--- src/rtl/uart_rx_ctrl_pkg.sv ---
// Shared types and constants for the UART RX FIFO sequencer.
package uart_rx_ctrl_pkg;

  typedef enum logic [1:0] {
    IDLE  = 2'd0,
    FETCH = 2'd1,
    CAPT  = 2'd2,
    ACK   = 2'd3
  } rd_state_e;

  localparam int INTR_OVF  = 0;
  localparam int INTR_TOUT = 1;
  localparam int INTR_ERR  = 2;

endpackage

--- src/rtl/uart_rx_tout_timer.sv ---
// Idle-timeout counter: counts while enabled, saturates at the limit and
// emits a single-cycle hit on the step that reaches it.
module uart_rx_tout_timer #(
  parameter int TOUT_W = 16
) (
  input  logic              clk_i,
  input  logic              rst_ni,
  input  logic              clr_i,
  input  logic              en_i,
  input  logic [TOUT_W-1:0] limit_i,
  output logic              hit_o
);

  localparam logic [TOUT_W-1:0] ONE = TOUT_W'(1);

  logic [TOUT_W-1:0] cnt_q;
  logic              at_limit, at_max, step;

  assign at_limit = (cnt_q == limit_i);
  assign at_max   = &cnt_q;
  // Holding at the limit keeps the hit from repeating until the next clear.
  assign step     = en_i && !clr_i && !at_limit && !at_max;
  assign hit_o    = step && ((cnt_q + ONE) == limit_i);

  always_ff @(posedge clk_i or negedge rst_ni) begin
    if (!rst_ni)               cnt_q <= '0;
    else if (clr_i || !en_i)   cnt_q <= '0;
    else if (step)             cnt_q <= cnt_q + ONE;
  end

endmodule

--- src/rtl/uart_rx_ctrl.sv ---
// UART RX FIFO sequencer: write path from the shifter, req/ack single-byte
// read FSM, occupancy tracking and interrupt flags.
module uart_rx_ctrl
  import uart_rx_ctrl_pkg::*;
#(
  parameter int DEPTH  = 8,
  parameter int CNT_W  = $clog2(DEPTH) + 1,
  parameter int TOUT_W = 16
) (
  input  logic              clk_i,
  input  logic              rst_ni,
  input  logic              rx_en_i,
  input  logic              rx_valid_i,
  input  logic [7:0]        rx_data_i,
  input  logic              rx_err_i,
  output logic              fifo_wr_en_o,
  output logic [7:0]        fifo_wdata_o,
  output logic              fifo_rd_en_o,
  input  logic [7:0]        fifo_rdata_i,
  output logic              fifo_clr_o,
  input  logic              bus_rd_req_i,
  output logic              bus_rd_ack_o,
  output logic [7:0]        bus_rd_data_o,
  input  logic              fifo_clr_i,
  input  logic [CNT_W-1:0]  thresh_i,
  input  logic [TOUT_W-1:0] tout_i,
  input  logic [2:0]        intr_clr_i,
  output logic [CNT_W-1:0]  level_o,
  output logic              empty_o,
  output logic              full_o,
  output logic              intr_thresh_o,
  output logic              intr_ovf_o,
  output logic              intr_tout_o,
  output logic              intr_err_o
);

  localparam logic [CNT_W-1:0] LVL_MAX = CNT_W'(DEPTH);
  localparam logic [CNT_W-1:0] ONE     = CNT_W'(1);

  rd_state_e        state_q, state_d;
  logic [CNT_W-1:0] level_q;
  logic [7:0]       rdata_q, wdata_q;
  logic             wr_q, clr_q;
  logic [2:0]       intr_q, intr_set;
  logic             full, empty, fetch;
  logic             rx_take, wr_acc, wr_do, tout_hit;

  assign full    = (level_q == LVL_MAX);
  assign empty   = (level_q == '0);
  assign fetch   = (state_q == FETCH);
  assign rx_take = rx_valid_i && rx_en_i;
  // Room is judged on the registered level; a read in flight frees nothing yet.
  assign wr_acc  = rx_take && !full;
  assign wr_do   = wr_acc && !fifo_clr_i;

  always_comb begin
    intr_set            = '0;
    intr_set[INTR_OVF]  = rx_take && full;
    intr_set[INTR_TOUT] = tout_hit;
    intr_set[INTR_ERR]  = wr_do && rx_err_i;
  end

  always_comb begin
    state_d = state_q;
    case (state_q)
      IDLE:    if (bus_rd_req_i) state_d = (empty || fifo_clr_i) ? ACK : FETCH;
      FETCH:   state_d = fifo_clr_i ? ACK : CAPT;
      CAPT:    state_d = ACK;
      ACK:     state_d = IDLE;
      default: state_d = IDLE;
    endcase
  end

  always_ff @(posedge clk_i or negedge rst_ni) begin
    if (!rst_ni) begin
      state_q <= IDLE;
      level_q <= '0;
      rdata_q <= '0;
      wdata_q <= '0;
      wr_q    <= 1'b0;
      clr_q   <= 1'b0;
      intr_q  <= '0;
    end else begin
      state_q <= state_d;
      wr_q    <= wr_do;
      clr_q   <= fifo_clr_i;
      if (wr_do) wdata_q <= rx_data_i;
      if (fifo_clr_i)            level_q <= '0;
      else if (wr_do && !fetch)  level_q <= level_q + ONE;
      else if (!wr_do && fetch)  level_q <= level_q - ONE;
      // Any entry into ACK other than a clean CAPT returns 0x00.
      if (state_d == ACK && state_q != ACK)
        rdata_q <= (state_q == CAPT && !fifo_clr_i) ? fifo_rdata_i : 8'h00;
      intr_q  <= intr_set | (intr_q & ~intr_clr_i);
    end
  end

  uart_rx_tout_timer #(.TOUT_W(TOUT_W)) u_tout (
    .clk_i   (clk_i),
    .rst_ni  (rst_ni),
    .clr_i   (wr_acc || fetch || empty || fifo_clr_i),
    .en_i    (rx_en_i && (tout_i != '0)),
    .limit_i (tout_i),
    .hit_o   (tout_hit)
  );

  assign fifo_wr_en_o  = wr_q;
  assign fifo_wdata_o  = wdata_q;
  assign fifo_rd_en_o  = fetch;
  assign fifo_clr_o    = clr_q;
  assign bus_rd_ack_o  = (state_q == ACK);
  assign bus_rd_data_o = (state_q == ACK) ? rdata_q : 8'h00;
  assign level_o       = level_q;
  assign empty_o       = empty;
  assign full_o        = full;
  assign intr_thresh_o = (thresh_i != '0) && (level_q >= thresh_i);
  assign intr_ovf_o    = intr_q[INTR_OVF];
  assign intr_tout_o   = intr_q[INTR_TOUT];
  assign intr_err_o    = intr_q[INTR_ERR];

endmodule

--- config.mk ---
export PLATFORM = asap7
export DESIGN_NAME = uart_rx_ctrl
export DESIGN_NICKNAME = d
export VERILOG_FILES = /design/src/rtl/uart_rx_ctrl_pkg.sv /design/src/rtl/uart_rx_tout_timer.sv /design/src/rtl/uart_rx_ctrl.sv
export SDC_FILE = /design/constraint.sdc
export NUM_CORES = 1
export LEC_CHECK = 0
export ABC_AREA = 1
export BUFFER_PORTS_ARGS = -buffer_cell BUFx2_ASAP7_75t_R
export CAP_MARGIN = 20
export CORE_ASPECT_RATIO = 1.25
export CORE_MARGIN = 1
export CORE_UTILIZATION = 40
export CORNER = TC
export DETAILED_ROUTE_END_ITERATION = 10
export PLACE_DENSITY = 0.65
export REMOVE_ABC_BUFFERS = 1
export SYNTH_ARGS = -nofsm -noshare
export SYNTH_HDL_FRONTEND = slang
export SYNTH_SLANG_ARGS = --single-unit
export TNS_END_PERCENT = 20
--- constraint.sdc ---
# times in ps, capacitances in fF
create_clock -name clk_i -period 565 [get_ports clk_i]
set_input_delay 84.75 -clock clk_i [delete_from_list [all_inputs] [get_ports clk_i]]
set_output_delay 84.75 -clock clk_i [all_outputs]
set_load 2 [all_outputs]
Word-level counts from Yosys, hierarchy flattened:

Cells that the tools add are included.
W data, S select, Z words.

* register bits after elaboration: 43
* output and inout port bits: 30
* word-level logic and storage cells: 69

* $add $sub $neg: 3
* magnitude comparators: 1
* equality and inequality tests: 8
* multiplexer cells: 11
* bitwise gates (word level): 3
* reduce and logical (&&, ||, !) cells: 35

Operator list (number)
* $eq A16 B16 Y1: 2
* $mux W16: 2
* $add A16 B1 Y16 const B: 1
* $mux W8: 2
* $reduce_and A16 Y1: 1
* $reduce_bool A16 Y1: 1
* $logic_and A1 B1 Y1: 15
* $mux W4: 3
* $logic_not A1 Y1: 8
* $pmux W2 S4: 1
* $eq A2 B2 Y1 const B: 3
* $logic_or A1 B1 Y1: 5
* $add A4 B1 Y4 const B: 1
* $eq A4 B4 Y1 const B: 1
* $ge A4 B4 Y1: 1
* $logic_not A4 Y1: 1
* $mux W2: 2
* $reduce_bool A4 Y1: 1
* $sub A4 B1 Y4 const B: 1
* $and A3 B3 Y3: 1
* $not A3 Y3: 1
* $or A3 B3 Y3: 1
* $reduce_bool A3 Y1: 1
* $eq A2 B1 Y1 const B: 1
* 4 further kinds: 4

Logic depth before layout (Yosys ltp):

Gate-level depths: netlist (run 1).

* word-level depth: 12
* mapped depth: 12

Hierarchy:

A second synthesis (run 1) with hierarchy kept.

* cell total of the unflattened synthesis: 384
* area, all modules: 49.820 sq um

By module, submodules not included
* uart_rx_tout_timer: instances 1, cells each 205, area each 26.288 sq um
* uart_rx_ctrl: instances 1, cells each 179, area each 23.532 sq um

Least setup slack after synthesis (run 1):

OpenSTA, ideal clock, no wires.

* path kind: register to register
* start point: reg level_q[1], in the netlist level_o[1]
* end point: reg level_q[3], in the netlist level_o[3]
* library setup time: 28.1 ps
* arrival: 375.8 ps
* required time: 536.9 ps
* setup slack: 161.1 ps
* stages on the path, launching flop included: 13
* buffers on the path: 1
* cell sequence: DFFASRHQNx1 NAND2x1 INVx1 AOI21x1 BUFx2 NAND2x1 NOR2x1 FAx1 INVx1 FAx1 XNOR2x2 XOR2x2 OAI22x1

* word-level cells in the longest chain between the ends: 7
* elaborated cells on any way between the ends: 13
* classes of those cells: add/sub (2); eq/ne (1); mux (3); reduce/logical (7)

RTL lines
* start, declared: line uart_rx_ctrl.sv:41 `logic [CNT_W-1:0] level_q;`
* start signal, assigned: line uart_rx_ctrl.sv:89 `else if (wr_do && !fetch) level_q <= level_q + ONE;`
* start signal, assigned: line uart_rx_ctrl.sv:90 `else if (!wr_do && fetch) level_q <= level_q - ONE;`
* branches (longest 7 deep; another with $sub A4 B1 Y4)

Several ways; the timed one is not identified. The select of a mux whose other input is x is not followed.
A chain may end at the register's enable or synchronous reset.

Worst setup path after layout (run 1):

Ends and elaborated chain as after synthesis.

==> qor.tcl, run 1 <==
set qor(outcome) {completed}
set qor(longest_clk_path_bufs) 2
set qor(multi_input_combinational_cell_area_um2) 27.32
set qor(dr_total_vias) 3216
set qor(antenna_cells_inserted) 0
set qor(count_of_hold_fix_buffers_inserted_at_cts) 0
set qor(synth_seq_area_share_pct) 34.20
set qor(total_negative_setup_slack_ps) 0
set qor(grt_pass1_vias) 3221
set qor(post_route_cells_drive_above_1_share_pct) 32.35
set qor(cts_tree) {done}
set qor(synth_top_area_share_pct) 34.20
set qor(critPathCaptureType) {flip-flop}
set qor(worst_margin_slew_ps) 198.1
set qor(gp_congestion) 0.5686
set qor(crit_chain) {NAND2x1 -> INVx1 -> AOI21x1 -> NAND2x1 -> NOR2x1 -> FAx1 -> INVx1 -> FAx1 -> XNOR2x2 -> XOR2x2 -> OAI22x1}
set qor(setup_viol) 0
set qor(maxSlewHeadroom_pct) 38.09
set qor(cts_resized) 0
set qor(cp_max_fo) 11
set qor(die_height_um) 14.20
set qor(core_outline_area_um2) 115.5
set qor(ys_types) 34
set qor(syn_area_per_cell_um2) 0.1306
set qor(synth.largest_area_cell) {DFFASRHQNx1_ASAP7_75t_R}
set qor(post_synthesis_cell_area_um2) 47.66
set qor(tritoncts_num_sinks) 43
set qor(detailed_place_hpwl_um) 750.9
set qor(synthCells) 365
set qor(power.ir.vdd_worst_v) 0.002113
set qor(vias_per_cell) 5.733
set qor(critPathSlowestCell) {DFFASRHQNx1_ASAP7_75t_R}
set qor(ys_async_sr_fraction_pct) 100.0
set qor(final_net_count) 520
set qor(io_buffers) 75
set qor(rsz0062_at_grt) {false}
set qor(area.sequential_um2) 16.30
set qor(critPathMaxStageDelay_ps) 89
set qor(dieWidth_um) 11.76
set qor(worstPathArrival_ps) 509
set qor(clock.fmax_mhz) 2135
set qor(period_share_pct) 82.91
set qor(wl_per_cell_um) 1.631
set qor(overall_overflow_remaining_after_global_route) 0
set qor(clkTransAtPathRegs_ps) 27
set qor(period_needed_ps) 468.5
set qor(top_ff_cell_synth) {DFFASRHQNx1_ASAP7_75t_R}
set qor(fin_clk_skew_ps) 3.930
set qor(p_per_area_nw_per_um2) 5934
set qor(post_synth_main_area_contributors) {DFFASRHQNx1_ASAP7_75t_R (34%), NOR2x1_ASAP7_75t_R (8.8%), XOR2x2_ASAP7_75t_R (8.7%), NAND2x1_ASAP7_75t_R (8.6%), INVx1_ASAP7_75t_R (5.0%)}
set qor(placement_rows) 44
set qor(post_cts_setup_bufs) 0
set qor(grt_first_pass_wirelength_mm) 1.513
set qor(synth-seq-cells) 43
set qor(first_pass_iters) 3
set qor(ant_nets) 0
set qor(max_cap_viol_count) 0
set qor(clockRootBuffer) {BUFx4_ASAP7_75t_R}
set qor(yosysWarnings) 1
set qor(grt_start_max_net_pins) 44
set qor(fill_cells) 639
set qor(clk-insertion-delay-late_ps) 57
set qor(drt_wl_total_um) 915
set qor(cts_inserted_buffers) 5
set qor(drt_iter0_drc) 35
set qor(floorplan.io_pins) 76
set qor(grtUsageTotal_pct) 7.034
set qor(p_leak_nw) 36.50
set qor(worst_ep_required_time_ps) 606
set qor(floorplan.initialDensity_pct) 41.28
set qor(finalHoldViolCount) 0
set qor(die_area_um2) 167.1
set qor(startpoint_type) {flip-flop}
set qor(criticalPathCategory) {flip-flop to flip-flop}
set qor(pre_cts_slack_ps) 99.98
set qor(drc) 0
set qor(final-max-slew-violation-count) 0
set qor(syn_to_final_growth_pct) 19.36
set qor(hp-class) {primary input to flip-flop}
set qor(final_critical_path_setup_slack_ps) 96.55
set qor(h-tree-depth) 2
==> power by group <==
part	switching (mW)	internal, mW
Combinational	0.0894	0.0758
Clock	0.0319	0.0240
Sequential	0.0197	0.0968
Total	0.141	0.197
==> cells in the mapped netlist, types with 4 or more instances <==
cell                     count
NOR3x1_ASAP7_75t_R           5
INVx1_ASAP7_75t_R           54
NOR2x1_ASAP7_75t_R          48
AND3x1_ASAP7_75t_R          14
BUFx3_ASAP7_75t_R            4
NAND3x1_ASAP7_75t_R          9
BUFx2_ASAP7_75t_R           10
XOR2x2_ASAP7_75t_R          26
DFFASRHQNx1_ASAP7_75t_R     43
OAI22x1_ASAP7_75t_R          4
AO21x1_ASAP7_75t_R          17
XNOR2x2_ASAP7_75t_R          7
AO22x1_ASAP7_75t_R           8
AOI21x1_ASAP7_75t_R          8
NAND2x1_ASAP7_75t_R         47
AND2x2_ASAP7_75t_R          17
OAI21x1_ASAP7_75t_R         11
AO21x2_ASAP7_75t_R           5
==> sequential cells by signal (all words and copies together) (netlist names) <==
register,count
u_tout.cnt_q,16
intr_q,3
fifo_clr_o,1
fifo_wr_en_o,1
level_o,4
fifo_wdata_o,8
state_q,2
rdata_q,8
==> critical path: cells and delay by family (launching register included) <==
family	cells	cell delay [ps]
adder cells (fa/ha/maj)	2	61
buffers and inverters	2	39
XOR/XNOR	2	70
flip-flops	1	89
AND/OR/NAND/NOR	3	139
AO/OA/AOI/OAI	2	50
==> area by class of cell <==
type / count / share of cell area (%)
tap: 88 / 4.511
clock buffer: 6 / 1.205
clock inverter: 2 / 0.3332
tie: 43 / 3.306
multi-input combinational: 248 / 48.03
sequential: 43 / 28.65
timing repair buffer: 75 / 9.610
inverter: 56 / 4.357
==> routing by layer <==
metal | wire length, um | part of all wire (%) | global-route usage (%) | up-vias
M7 | 0 | 0 | 0 | -
M6 | 0 | 0 | 0 | 0
M5 | 31 | 3.4 | 1.903 | 0
M4 | 80 | 8.7 | 2.736 | 36
M3 | 464 | 51 | 14.86 | 141
M2 | 338 | 37 | 14.63 | 1739
M1 | - | - | - | 1300
==> logic make-up (layout without fill, tap and decap cells) <==
logic type | after synthesis | count (layout) | share of synthesized area [%]
AND/OR/NAND/NOR | 152 | 152 | 31.14
buffers and inverters | 73 | 139 | 8.382
AO/OA/AOI/OAI | 60 | 60 | 13.95
flip-flops | 43 | 43 | 34.20
XOR/XNOR | 33 | 33 | 11.10
adder cells (fa/ha/maj) | 3 | 3 | 1.132
other | 1 | 43 | 0.09177
==> placed cells by master, fill, tap and decap left out, types with 2 or more instances in the layout <==
master	count
BUFx2_ASAP7_75t_R	75
INVx1_ASAP7_75t_R	54
NOR2x1_ASAP7_75t_R	48
NAND2x1_ASAP7_75t_R	47
DFFASRHQNx1_ASAP7_75t_R	43
TIEHIx1_ASAP7_75t_R	43
XOR2x2_ASAP7_75t_R	26
AND2x2_ASAP7_75t_R	17
AO21x1_ASAP7_75t_R	17
AND3x1_ASAP7_75t_R	14
OAI21x1_ASAP7_75t_R	11
NAND3x1_ASAP7_75t_R	9
AOI21x1_ASAP7_75t_R	8
AO22x1_ASAP7_75t_R	8
XNOR2x2_ASAP7_75t_R	7
NOR3x1_ASAP7_75t_R	5
AO21x2_ASAP7_75t_R	5
BUFx4_ASAP7_75t_R	5
OAI22x1_ASAP7_75t_R	4
NOR2x2_ASAP7_75t_R	3
OA21x2_ASAP7_75t_R	3
INVx2_ASAP7_75t_R	2
NAND2x2_ASAP7_75t_R	2
OR2x2_ASAP7_75t_R	2
AO32x1_ASAP7_75t_R	2
OR3x1_ASAP7_75t_R	2
FAx1_ASAP7_75t_R	2
==> path summary, 6_finish.rpt <==
path                                  from         endpoint  slack [ps]  cells after the start
max in group asynchronous           rst_ni     fifo_wr_en_o         463                      1
setup / recovery                level_o[1]       level_o[3]          97                     11
hold reg to reg            u_tout.cnt_q[3]  u_tout.cnt_q[3]          65                      1
min in group asynchronous           rst_ni  u_tout.cnt_q[1]          57                      1
hold / removal                  fifo_clr_i       fifo_clr_o          30                      1
setup reg to reg                level_o[1]       level_o[3]          97                     11
==> stage by stage <==
step	total power, mW	hold WS, ps	cell area, um2	utilization (%)	std cells
5_1_grt	0.3537	27.22	56.89	49.27	561
2_1_floorplan	0.2403	62.35	47.98	-	390
3_3_place_gp	0.2841	64.30	56.02	48.51	553
3_5_place_dp	0.2848	65.74	56.02	48.51	553
4_1_cts	0.3409	28.99	56.89	49.27	561
6_report	0.3376	30.09	56.89	49.27	561
No activity file was read; power rests on OpenSTA's default activity.
==> run 2, diff against run 1 <==
ABC_AREA = 0   (was 1)
clock period = 480 ps   (was 565 ps; I/O delays follow)
==> qor.tcl, run 2 <==
set qor(pre_cts_slack_ps) 75.30 ;# was 99.98 ps
set qor(fill_cells) 526 ;# was 639
set qor(maxSlewHeadroom_pct) 41.60 ;# was 38.09%
set qor(count_of_hold_fix_buffers_inserted_at_cts) 0 ;# unchanged
set qor(grt_first_pass_wirelength_mm) 1.385 ;# was 1.513 mm
set qor(grt_pass1_vias) 2914 ;# was 3221
set qor(period_share_pct) 85.90 ;# was 82.91%
set qor(floorplan.initialDensity_pct) 41.52 ;# was 41.28%
set qor(yosys.cell_count.top_type) {INVx1_ASAP7_75t_R} ;# unchanged
set qor(cts_tree) {done} ;# unchanged
set qor(floorplan.io_pins) 76 ;# unchanged
set qor(critPathCaptureType) {flip-flop} ;# unchanged
set qor(cpMostUsedCell) {OR5x1_ASAP7_75t_R}
set qor(outcome) {completed} ;# unchanged
set qor(cp_max_fo) 8 ;# was 11
set qor(ys_types) 38 ;# was 34
set qor(dp_cells) 489 ;# was 553
set qor(groute.layer.m4.usage_pct) 2.691 ;# was 2.736%
set qor(core_outline_area_um2) 100.4 ;# was 115.5 um2
set qor(synth-seq-cells) 43 ;# unchanged
set qor(post_cts_setup_bufs) 0 ;# unchanged
set qor(worst_margin_slew_ps) 186.9 ;# was 198.1 ps
set qor(worst_ep_required_time_ps) 521 ;# was 606 ps
set qor(worstPathArrival_ps) 453 ;# was 509 ps
set qor(drt_wl_total_um) 844 ;# was 915 um
set qor(critPathSlowestCell) {OR5x1_ASAP7_75t_R} ;# was DFFASRHQNx1_ASAP7_75t_R
set qor(top_ff_cell_synth) {DFFASRHQNx1_ASAP7_75t_R} ;# unchanged
set qor(yosysWarnings) 1 ;# unchanged
set qor(syn_area_per_cell_um2) 0.1381 ;# was 0.1306 um2
set qor(period_needed_ps) 412.3 ;# was 468.5 ps
set qor(largest_register) {u_tout.cnt_q} ;# unchanged
set qor(grtUsageTotal_pct) 7.092 ;# was 7.034%
set qor(crit_chain) {OR5x1 -> OR5x1 -> OR2x2 -> XOR2x2 -> AND5x1 -> AND4x1 -> AO21x1} ;# was NAND2x1 -> INVx1 -> AOI21x1 -> NAND2x1 -> NOR2x1 -> FAx1 -> INVx1 -> FAx1 -> XNOR2x2 -> XOR2x2 -> OAI22x1
set qor(clock.fmax_mhz) 2425 ;# was 2135 MHz
set qor(finalHoldViolCount) 0 ;# unchanged
set qor(synth.largest_area_cell) {DFFASRHQNx1_ASAP7_75t_R} ;# unchanged
set qor(gp_congestion) 0.5106 ;# was 0.5686
set qor(grt_busiest_layer) {M2} ;# was M3
set qor(p_leak_nw) 34.56 ;# was 36.50 nW
set qor(final_net_count) 462 ;# was 520
set qor(hp-class) {primary input to flip-flop} ;# unchanged
set qor(drc) 0 ;# unchanged
set qor(rsz0062_at_grt) {false} ;# unchanged
set qor(wl_per_cell_um) 1.698 ;# was 1.631 um
set qor(largest_register_ff_count) 16 ;# unchanged
set qor(die_height_um) 13.42 ;# was 14.20 um
set qor(io_buffers) 75 ;# unchanged
set qor(detailed_place_hpwl_um) 696.5 ;# was 750.9 um
set qor(vias_per_cell) 6.082 ;# was 5.733
set qor(antenna_cells_inserted) 0 ;# unchanged
set qor(first_pass_iters) 3 ;# unchanged
set qor(ant_nets) 0 ;# unchanged
set qor(criticalPathCategory) {flip-flop to flip-flop} ;# unchanged
set qor(final-max-slew-violation-count) 0 ;# unchanged
set qor(synth_seq_area_share_pct) 39.09 ;# was 34.20%
set qor(final-instance-count-excl-fill) 497 ;# was 561
set qor(clockRootBuffer) {BUFx4_ASAP7_75t_R} ;# unchanged
set qor(gr_util_m2_pct) 16.33 ;# was 14.63%
set qor(synth_top_area_share_pct) 39.09 ;# was 34.20%
set qor(mostFrequentLayoutCell) {BUFx2_ASAP7_75t_R} ;# unchanged
set qor(synthCells) 302 ;# was 365
set qor(final_critical_path_setup_slack_ps) 67.70 ;# was 96.55 ps
set qor(post_synth_most_frequent_cells) {INVx1_ASAP7_75t_R (50), DFFASRHQNx1_ASAP7_75t_R (43), NOR2x1_ASAP7_75t_R (30)} ;# was INVx1_ASAP7_75t_R (54), NOR2x1_ASAP7_75t_R (48), NAND2x1_ASAP7_75t_R (47)
set qor(drt_iter0_drc) 70 ;# was 35
set qor(max_cap_viol_count) 0 ;# unchanged
set qor(setup_viol) 0 ;# unchanged
set qor(longest_clk_path_bufs) 2 ;# unchanged
set qor(grt.m3_usage_pct) 13.75 ;# was 14.86%
set qor(fin_clk_skew_ps) 3.525 ;# was 3.930 ps
set qor(post_synthesis_cell_area_um2) 41.70 ;# was 47.66 um2
set qor(clkTransAtPathRegs_ps) 26 ;# was 27 ps
set qor(critical_path.n_buffers_inverters) 0 ;# was 2
set qor(post_synth_main_area_contributors) {DFFASRHQNx1_ASAP7_75t_R (39%), XNOR2x2_ASAP7_75t_R (8.8%), NOR2x1_ASAP7_75t_R (6.3%), INVx1_ASAP7_75t_R (5.2%), AO21x1_ASAP7_75t_R (4.4%)} ;# was DFFASRHQNx1_ASAP7_75t_R (34%), NOR2x1_ASAP7_75t_R (8.8%), XOR2x2_ASAP7_75t_R (8.7%), NAND2x1_ASAP7_75t_R (8.6%), INVx1_ASAP7_75t_R (5.0%)
set qor(timing.critical_path.max_delay_family) {simple AND/OR/NAND/NOR gates} ;# unchanged
set qor(overall_overflow_remaining_after_global_route) 0 ;# unchanged
set qor(tritoncts_num_sinks) 43 ;# unchanged
set qor(ys_async_sr_fraction_pct) 100.0 ;# unchanged
set qor(die_area_um2) 149.3 ;# was 167.1 um2
set qor(most-common-layout-cells) {BUFx2_ASAP7_75t_R (75), INVx1_ASAP7_75t_R (50), DFFASRHQNx1_ASAP7_75t_R (43), TIEHIx1_ASAP7_75t_R (43), NOR2x1_ASAP7_75t_R (30)} ;# was BUFx2_ASAP7_75t_R (75), INVx1_ASAP7_75t_R (54), NOR2x1_ASAP7_75t_R (48), NAND2x1_ASAP7_75t_R (47)
set qor(cts_resized) 0 ;# unchanged
set qor(total_negative_setup_slack_ps) 0 ;# unchanged
set qor(dieWidth_um) 11.13 ;# was 11.76 um
set qor(dr_total_vias) 3023 ;# was 3216
set qor(h-tree-depth) 2 ;# unchanged
set qor(power.ir.vdd_worst_v) 0.002385 ;# was 0.002113 V
set qor(post_route_cells_drive_above_1_share_pct) 38.07 ;# was 32.35%
set qor(clk-insertion-delay-late_ps) 57 ;# about the same
set qor(startpoint_type) {flip-flop} ;# unchanged
set qor(critPathMaxStageDelay_ps) 80 ;# was 89 ps
set qor(p_per_area_nw_per_um2) 7653 ;# was 5934 nW/um2
set qor(placement_rows) 41 ;# was 44
set qor(syn_to_final_growth_pct) 22.45 ;# was 19.36%
set qor(report.power.total_mw) 0.3907 ;# was 0.3376 mW
set qor(cts_inserted_buffers) 5 ;# unchanged
set qor(grt_start_max_net_pins) 44 ;# unchanged
## run 2: changes by cell type after synthesis, sizes merged, moves of 10 or more
cell   before  now
XNOR2       7   23
NOR2       51   30
OAI21      11    1
OA21        3   15
XOR2       26    8
AND2       17    6
NAND2      49    9
## run 2: cell type report
| cell class | instances | area, um2 | share of cell area, % |
|---|---|---|---|
| clock inverters | 2 | 0.1750 | 0.3427 |
| repair buffers | 78 | 5.730 | 11.22 |
| flip-flops and latches | 43 | 16.30 | 31.92 |
| well taps | 82 | 2.391 | 4.683 |
| multi-input cells | 193 | 21.68 | 42.46 |
| inverters | 50 | 2.187 | 4.283 |
| tie cells | 43 | 1.881 | 3.684 |
| clock buffers | 6 | 0.7144 | 1.399 |
## run 2: routing by layer
layer  vias up  wire length, um
M1        1188                -
M2        1625              337
M3         182              393
M4          28               85
M5           0               28
M6           0                0
M7           -                0
## run 2: through the flow
step | area (um2) | util (%) | hold slack (ps)
3_5_place_dp | 50.17 | 49.96 | 58.94
6_report | 51.06 | 50.84 | 28.71
2_1_floorplan | 42.05 | - | 50.84
4_1_cts | 51.06 | 50.84 | 27.50
3_3_place_gp | 50.17 | 49.96 | 58.92
5_1_grt | 51.06 | 50.84 | 26.00
## run 2: where the power goes
part	switching (mW)	internal, mW	total [mW]
logic	0.0977	0.0886	0.186
clock network	0.0365	0.0298	0.0663
registers	0.0251	0.113	0.138
## run 2: logic make-up after synthesis
kind of cell | Yosys count | share of synthesized area, %
DFF | 43 | 39.09
and+or+nand+nor | 92 | 20.87
other | 1 | 0.1049
AOI/OAI and AO/OA | 66 | 17.59
adders and majority gates | 4 | 1.608
buffers and inverters | 65 | 8.811
xor gates and xnor gates | 31 | 11.92
## run 2: worst paths after layout
path / slack (ps) / endpoint / start / cells after the start
min: 29 / rdata_q[0] / fifo_rdata_i[0] / 3
min in group asynchronous: 47 / level_o[1] / rst_ni / 1
max: 68 / intr_q[1] / u_tout.cnt_q[3] / 7
min reg2reg: 58 / rdata_q[3] / rdata_q[3] / 1
max reg2reg: 68 / intr_q[1] / u_tout.cnt_q[3] / 7
max in group asynchronous: 396 / fifo_wdata_o[5] / rst_ni / 1
## run 2: tightest hold or removal path: cells and delay by family
kind / cells / cell delay, ps
AOI/OAI and AO/OA: 1 / 8
buffers and inverters: 2 / 23
==> run 3, diff against run 2 <==
PLACE_DENSITY = unset   (was 0.65)
RECOVER_POWER = 100   (was unset)
==> qor.tcl, run 3 (synthesis results as in run 2) <==
set qor(route.layer.m2.wl_um) 329 ;# was 337 um
set qor(drt_wl_total_um) 847 ;# was 844 um
set qor(largest_register) {u_tout.cnt_q} ;# unchanged
set qor(area.sequential_um2) 16.30 ;# unchanged
set qor(clockRootBuffer) {BUFx4_ASAP7_75t_R} ;# unchanged
set qor(period_needed_ps) 416.1 ;# was 412.3 ps
set qor(placement_rows) 41 ;# unchanged
set qor(pre_cts_slack_ps) 72.57 ;# was 75.30 ps
set qor(io_buffers) 75 ;# unchanged
set qor(number_of_cells_on_the_critical_path) 7 ;# unchanged
set qor(total_negative_setup_slack_ps) 0 ;# unchanged
set qor(post_route_cells_drive_above_1_share_pct) 38.07 ;# unchanged
set qor(crit_chain) {OR5x1 -> OR3x2 -> OR3x1 -> OR3x1 -> AND2x2 -> AO21x1 -> OA211x2} ;# was OR5x1 -> OR5x1 -> OR2x2 -> XOR2x2 -> AND5x1 -> AND4x1 -> AO21x1
set qor(most-common-layout-cells) {BUFx2_ASAP7_75t_R (77), INVx1_ASAP7_75t_R (50), DFFASRHQNx1_ASAP7_75t_R (43), TIEHIx1_ASAP7_75t_R (43), NOR2x1_ASAP7_75t_R (30)} ;# was BUFx2_ASAP7_75t_R (75), INVx1_ASAP7_75t_R (50), DFFASRHQNx1_ASAP7_75t_R (43), TIEHIx1_ASAP7_75t_R (43), NOR2x1_ASAP7_75t_R (30)
set qor(critPathCaptureType) {flip-flop} ;# unchanged
set qor(longest_clk_path_bufs) 2 ;# unchanged
set qor(pwr-share-comb_pct) 47.7 ;# about the same
set qor(post_cts_setup_bufs) 0 ;# unchanged
set qor(hp-class) {primary input to flip-flop} ;# unchanged
set qor(clock_network_power_share_pct) 16.9 ;# was 17.0%
set qor(critPathSlowestCell) {DFFASRHQNx1_ASAP7_75t_R} ;# was OR5x1_ASAP7_75t_R
set qor(seq_power_share_pct) 35.4 ;# about the same
set qor(startpoint_type) {flip-flop} ;# unchanged
set qor(setup_viol) 0 ;# unchanged
set qor(outcome) {completed} ;# unchanged
set qor(p_leak_nw) 34.34 ;# was 34.56 nW
set qor(wl_per_cell_um) 1.704 ;# was 1.698 um
set qor(worst_margin_slew_ps) 195.6 ;# was 186.9 ps
set qor(cts_tree) {done} ;# unchanged
set qor(drt_iter0_drc) 60 ;# was 70
set qor(die_height_um) 13.42 ;# unchanged
set qor(clock.fmax_mhz) 2404 ;# was 2425 MHz
set qor(timing.reg2reg.worst_path_depth) 7 ;# unchanged
set qor(floorplan.initialDensity_pct) 41.52 ;# unchanged
set qor(fill_cells) 577 ;# was 526
set qor(critical_path.endpoint) {u_tout.cnt_q[13]} ;# was intr_q[1]
set qor(rsz0062_at_grt) {false} ;# unchanged
set qor(overall_overflow_remaining_after_global_route) 0 ;# unchanged
set qor(power.ir.vdd_worst_v) 0.002830 ;# was 0.002385 V
set qor(multi_input_combinational_cell_area_um2) 21.62 ;# was 21.68 um2
set qor(clkTransAtPathRegs_ps) 25 ;# was 26 ps
set qor(cellInternalPower_mw) 0.2320 ;# was 0.2315 mW
set qor(drc) 0 ;# unchanged
set qor(period_share_pct) 86.68 ;# was 85.90%
set qor(fin_clk_skew_ps) 3.324 ;# was 3.525 ps
set qor(grt_first_pass_wirelength_mm) 1.386 ;# was 1.385 mm
set qor(gp_congestion) 0.5099 ;# was 0.5106
set qor(timing.critical_path.max_delay_family) {simple AND/OR/NAND/NOR gates} ;# unchanged
set qor(clk-insertion-delay-late_ps) 57 ;# about the same
set qor(worstPathArrival_ps) 468 ;# was 453 ps
set qor(final_critical_path_setup_slack_ps) 63.95 ;# was 67.70 ps
set qor(grt_pass1_vias) 2846 ;# was 2914
set qor(h-tree-depth) 2 ;# unchanged
set qor(grt_start_max_net_pins) 44 ;# unchanged
set qor(final-max-slew-violation-count) 0 ;# unchanged
set qor(cts_inserted_buffers) 5 ;# unchanged
set qor(die_area_um2) 149.3 ;# unchanged
set qor(detailed_place_hpwl_um) 681.6 ;# was 696.5 um
set qor(worst_ep_required_time_ps) 532 ;# was 521 ps
set qor(core_outline_area_um2) 100.4 ;# unchanged
set qor(cp_max_fo) 17 ;# was 8
set qor(switchingPower_mw) 0.1573 ;# was 0.1592 mW
set qor(grtUsageTotal_pct) 7.182 ;# was 7.092%
set qor(max_cap_viol_count) 0 ;# unchanged
set qor(cts_resized) 0 ;# unchanged
set qor(critPathMaxStageDelay_ps) 80 ;# about the same
set qor(ant_nets) 0 ;# unchanged
set qor(largest_register_ff_count) 16 ;# unchanged
set qor(p_per_area_nw_per_um2) 7639 ;# was 7653 nW/um2
set qor(antenna_cells_inserted) 0 ;# unchanged
set qor(floorplan.io_pins) 76 ;# unchanged
set qor(maxSlewHeadroom_pct) 38.88 ;# was 41.60%
set qor(tritoncts_num_sinks) 43 ;# unchanged
set qor(finalHoldViolCount) 0 ;# unchanged
set qor(dr_total_vias) 3020 ;# was 3023
set qor(cpMostUsedCell) {OR3x1_ASAP7_75t_R} ;# was OR5x1_ASAP7_75t_R
set qor(reg2reg_setup_slack_ps) 64 ;# was 68 ps
set qor(count_of_hold_fix_buffers_inserted_at_cts) 0 ;# unchanged
set qor(m4RoutedLength_um) 74 ;# was 85 um
set qor(syn_to_final_growth_pct) 22.24 ;# was 22.45%
set qor(critical_path.n_buffers_inverters) 0 ;# unchanged
set qor(first_pass_iters) 3 ;# unchanged
set qor(mostFrequentLayoutCell) {BUFx2_ASAP7_75t_R} ;# unchanged
set qor(vias_per_cell) 6.076 ;# was 6.082
set qor(final_net_count) 462 ;# unchanged
set qor(rr_startpoint) {u_tout.cnt_q[3]} ;# unchanged
set qor(finalHoldWorstSlack_ps) 30.05 ;# was 28.71 ps
set qor(worstSetupStartpoint) {u_tout.cnt_q[3]} ;# unchanged
set qor(dieWidth_um) 11.13 ;# unchanged
set qor(netSwitchingFraction_pct) 40.40 ;# was 40.75%
set qor(wl_m3_um) 410 ;# was 393 um
set qor(criticalPathCategory) {flip-flop to flip-flop} ;# unchanged
set qor(r2r_end) {u_tout.cnt_q[13]} ;# was intr_q[1]
[run 3: changes by cell type in the layout (fill, tap and decap cells not counted), sizes merged]
cell and change:
BUF +1, INV -1
[run 3: metrics by stage]
step                cells  utilization, %  area (um2)  total power, mW
floorplan             329               -       42.05           0.2777
global placement      489           49.96       50.17           0.3274
detailed placement    489           49.96       50.17           0.3289
CTS                   497           50.83       51.04           0.3940
global route          497           50.75       50.97           0.4071
finish                497           50.75       50.97           0.3894
[run 3: routing by layer]
layer,GRT usage [%],up-vias,share of wire (%)
M7,0,-,0
M6,0,0,0
M5,2.331,0,3.9
M4,2.718,32,8.7
M3,14.00,137,48
M2,16.22,1663,39
M1,-,1188,-
[run 3: power by group through the flow]
stage	Combinational [mW]	Clock (mW)	Sequential (mW)
finish	0.186	0.0656	0.138
global route	0.196	0.0703	0.140
global placement	0.187	0	0.141
floorplan	0.138	0	0.140
CTS	0.188	0.0673	0.138
detailed placement	0.188	0	0.141
[run 3: worst min-delay path by stage]
stage          slack, ps         end       startpoint  depth (start not counted)
5_1_grt               26  rdata_q[2]  fifo_rdata_i[2]                          3
3_5_place_dp          59  rdata_q[2]       rdata_q[2]                          1
4_1_cts               28  rdata_q[4]  fifo_rdata_i[4]                          3
2_1_floorplan         51  fifo_clr_o           rst_ni                          0
3_3_place_gp          59  rdata_q[2]       rdata_q[2]                          1
6_report              30  rdata_q[2]  fifo_rdata_i[2]                          3
[run 3: final cells by class]
class / instances / area share, %
clock buffer: 7 / 1.545
clock inverter: 1 / 0.1716
inverter: 50 / 4.291
multi-input combinational: 193 / 42.42
sequential: 43 / 31.98
tap: 82 / 4.691
tie: 43 / 3.690
timing repair buffer: 78 / 11.21
[run 3: worst register-to-register path, stage by stage, from the launching register on]
cell                     delay [ps]
DFFASRHQNx1_ASAP7_75t_R          80
OR5x1_ASAP7_75t_R                74
OR3x2_ASAP7_75t_R                50
OR3x1_ASAP7_75t_R                38
OR3x1_ASAP7_75t_R                51
AND2x2_ASAP7_75t_R               54
AO21x1_ASAP7_75t_R               31
OA211x2_ASAP7_75t_R              34
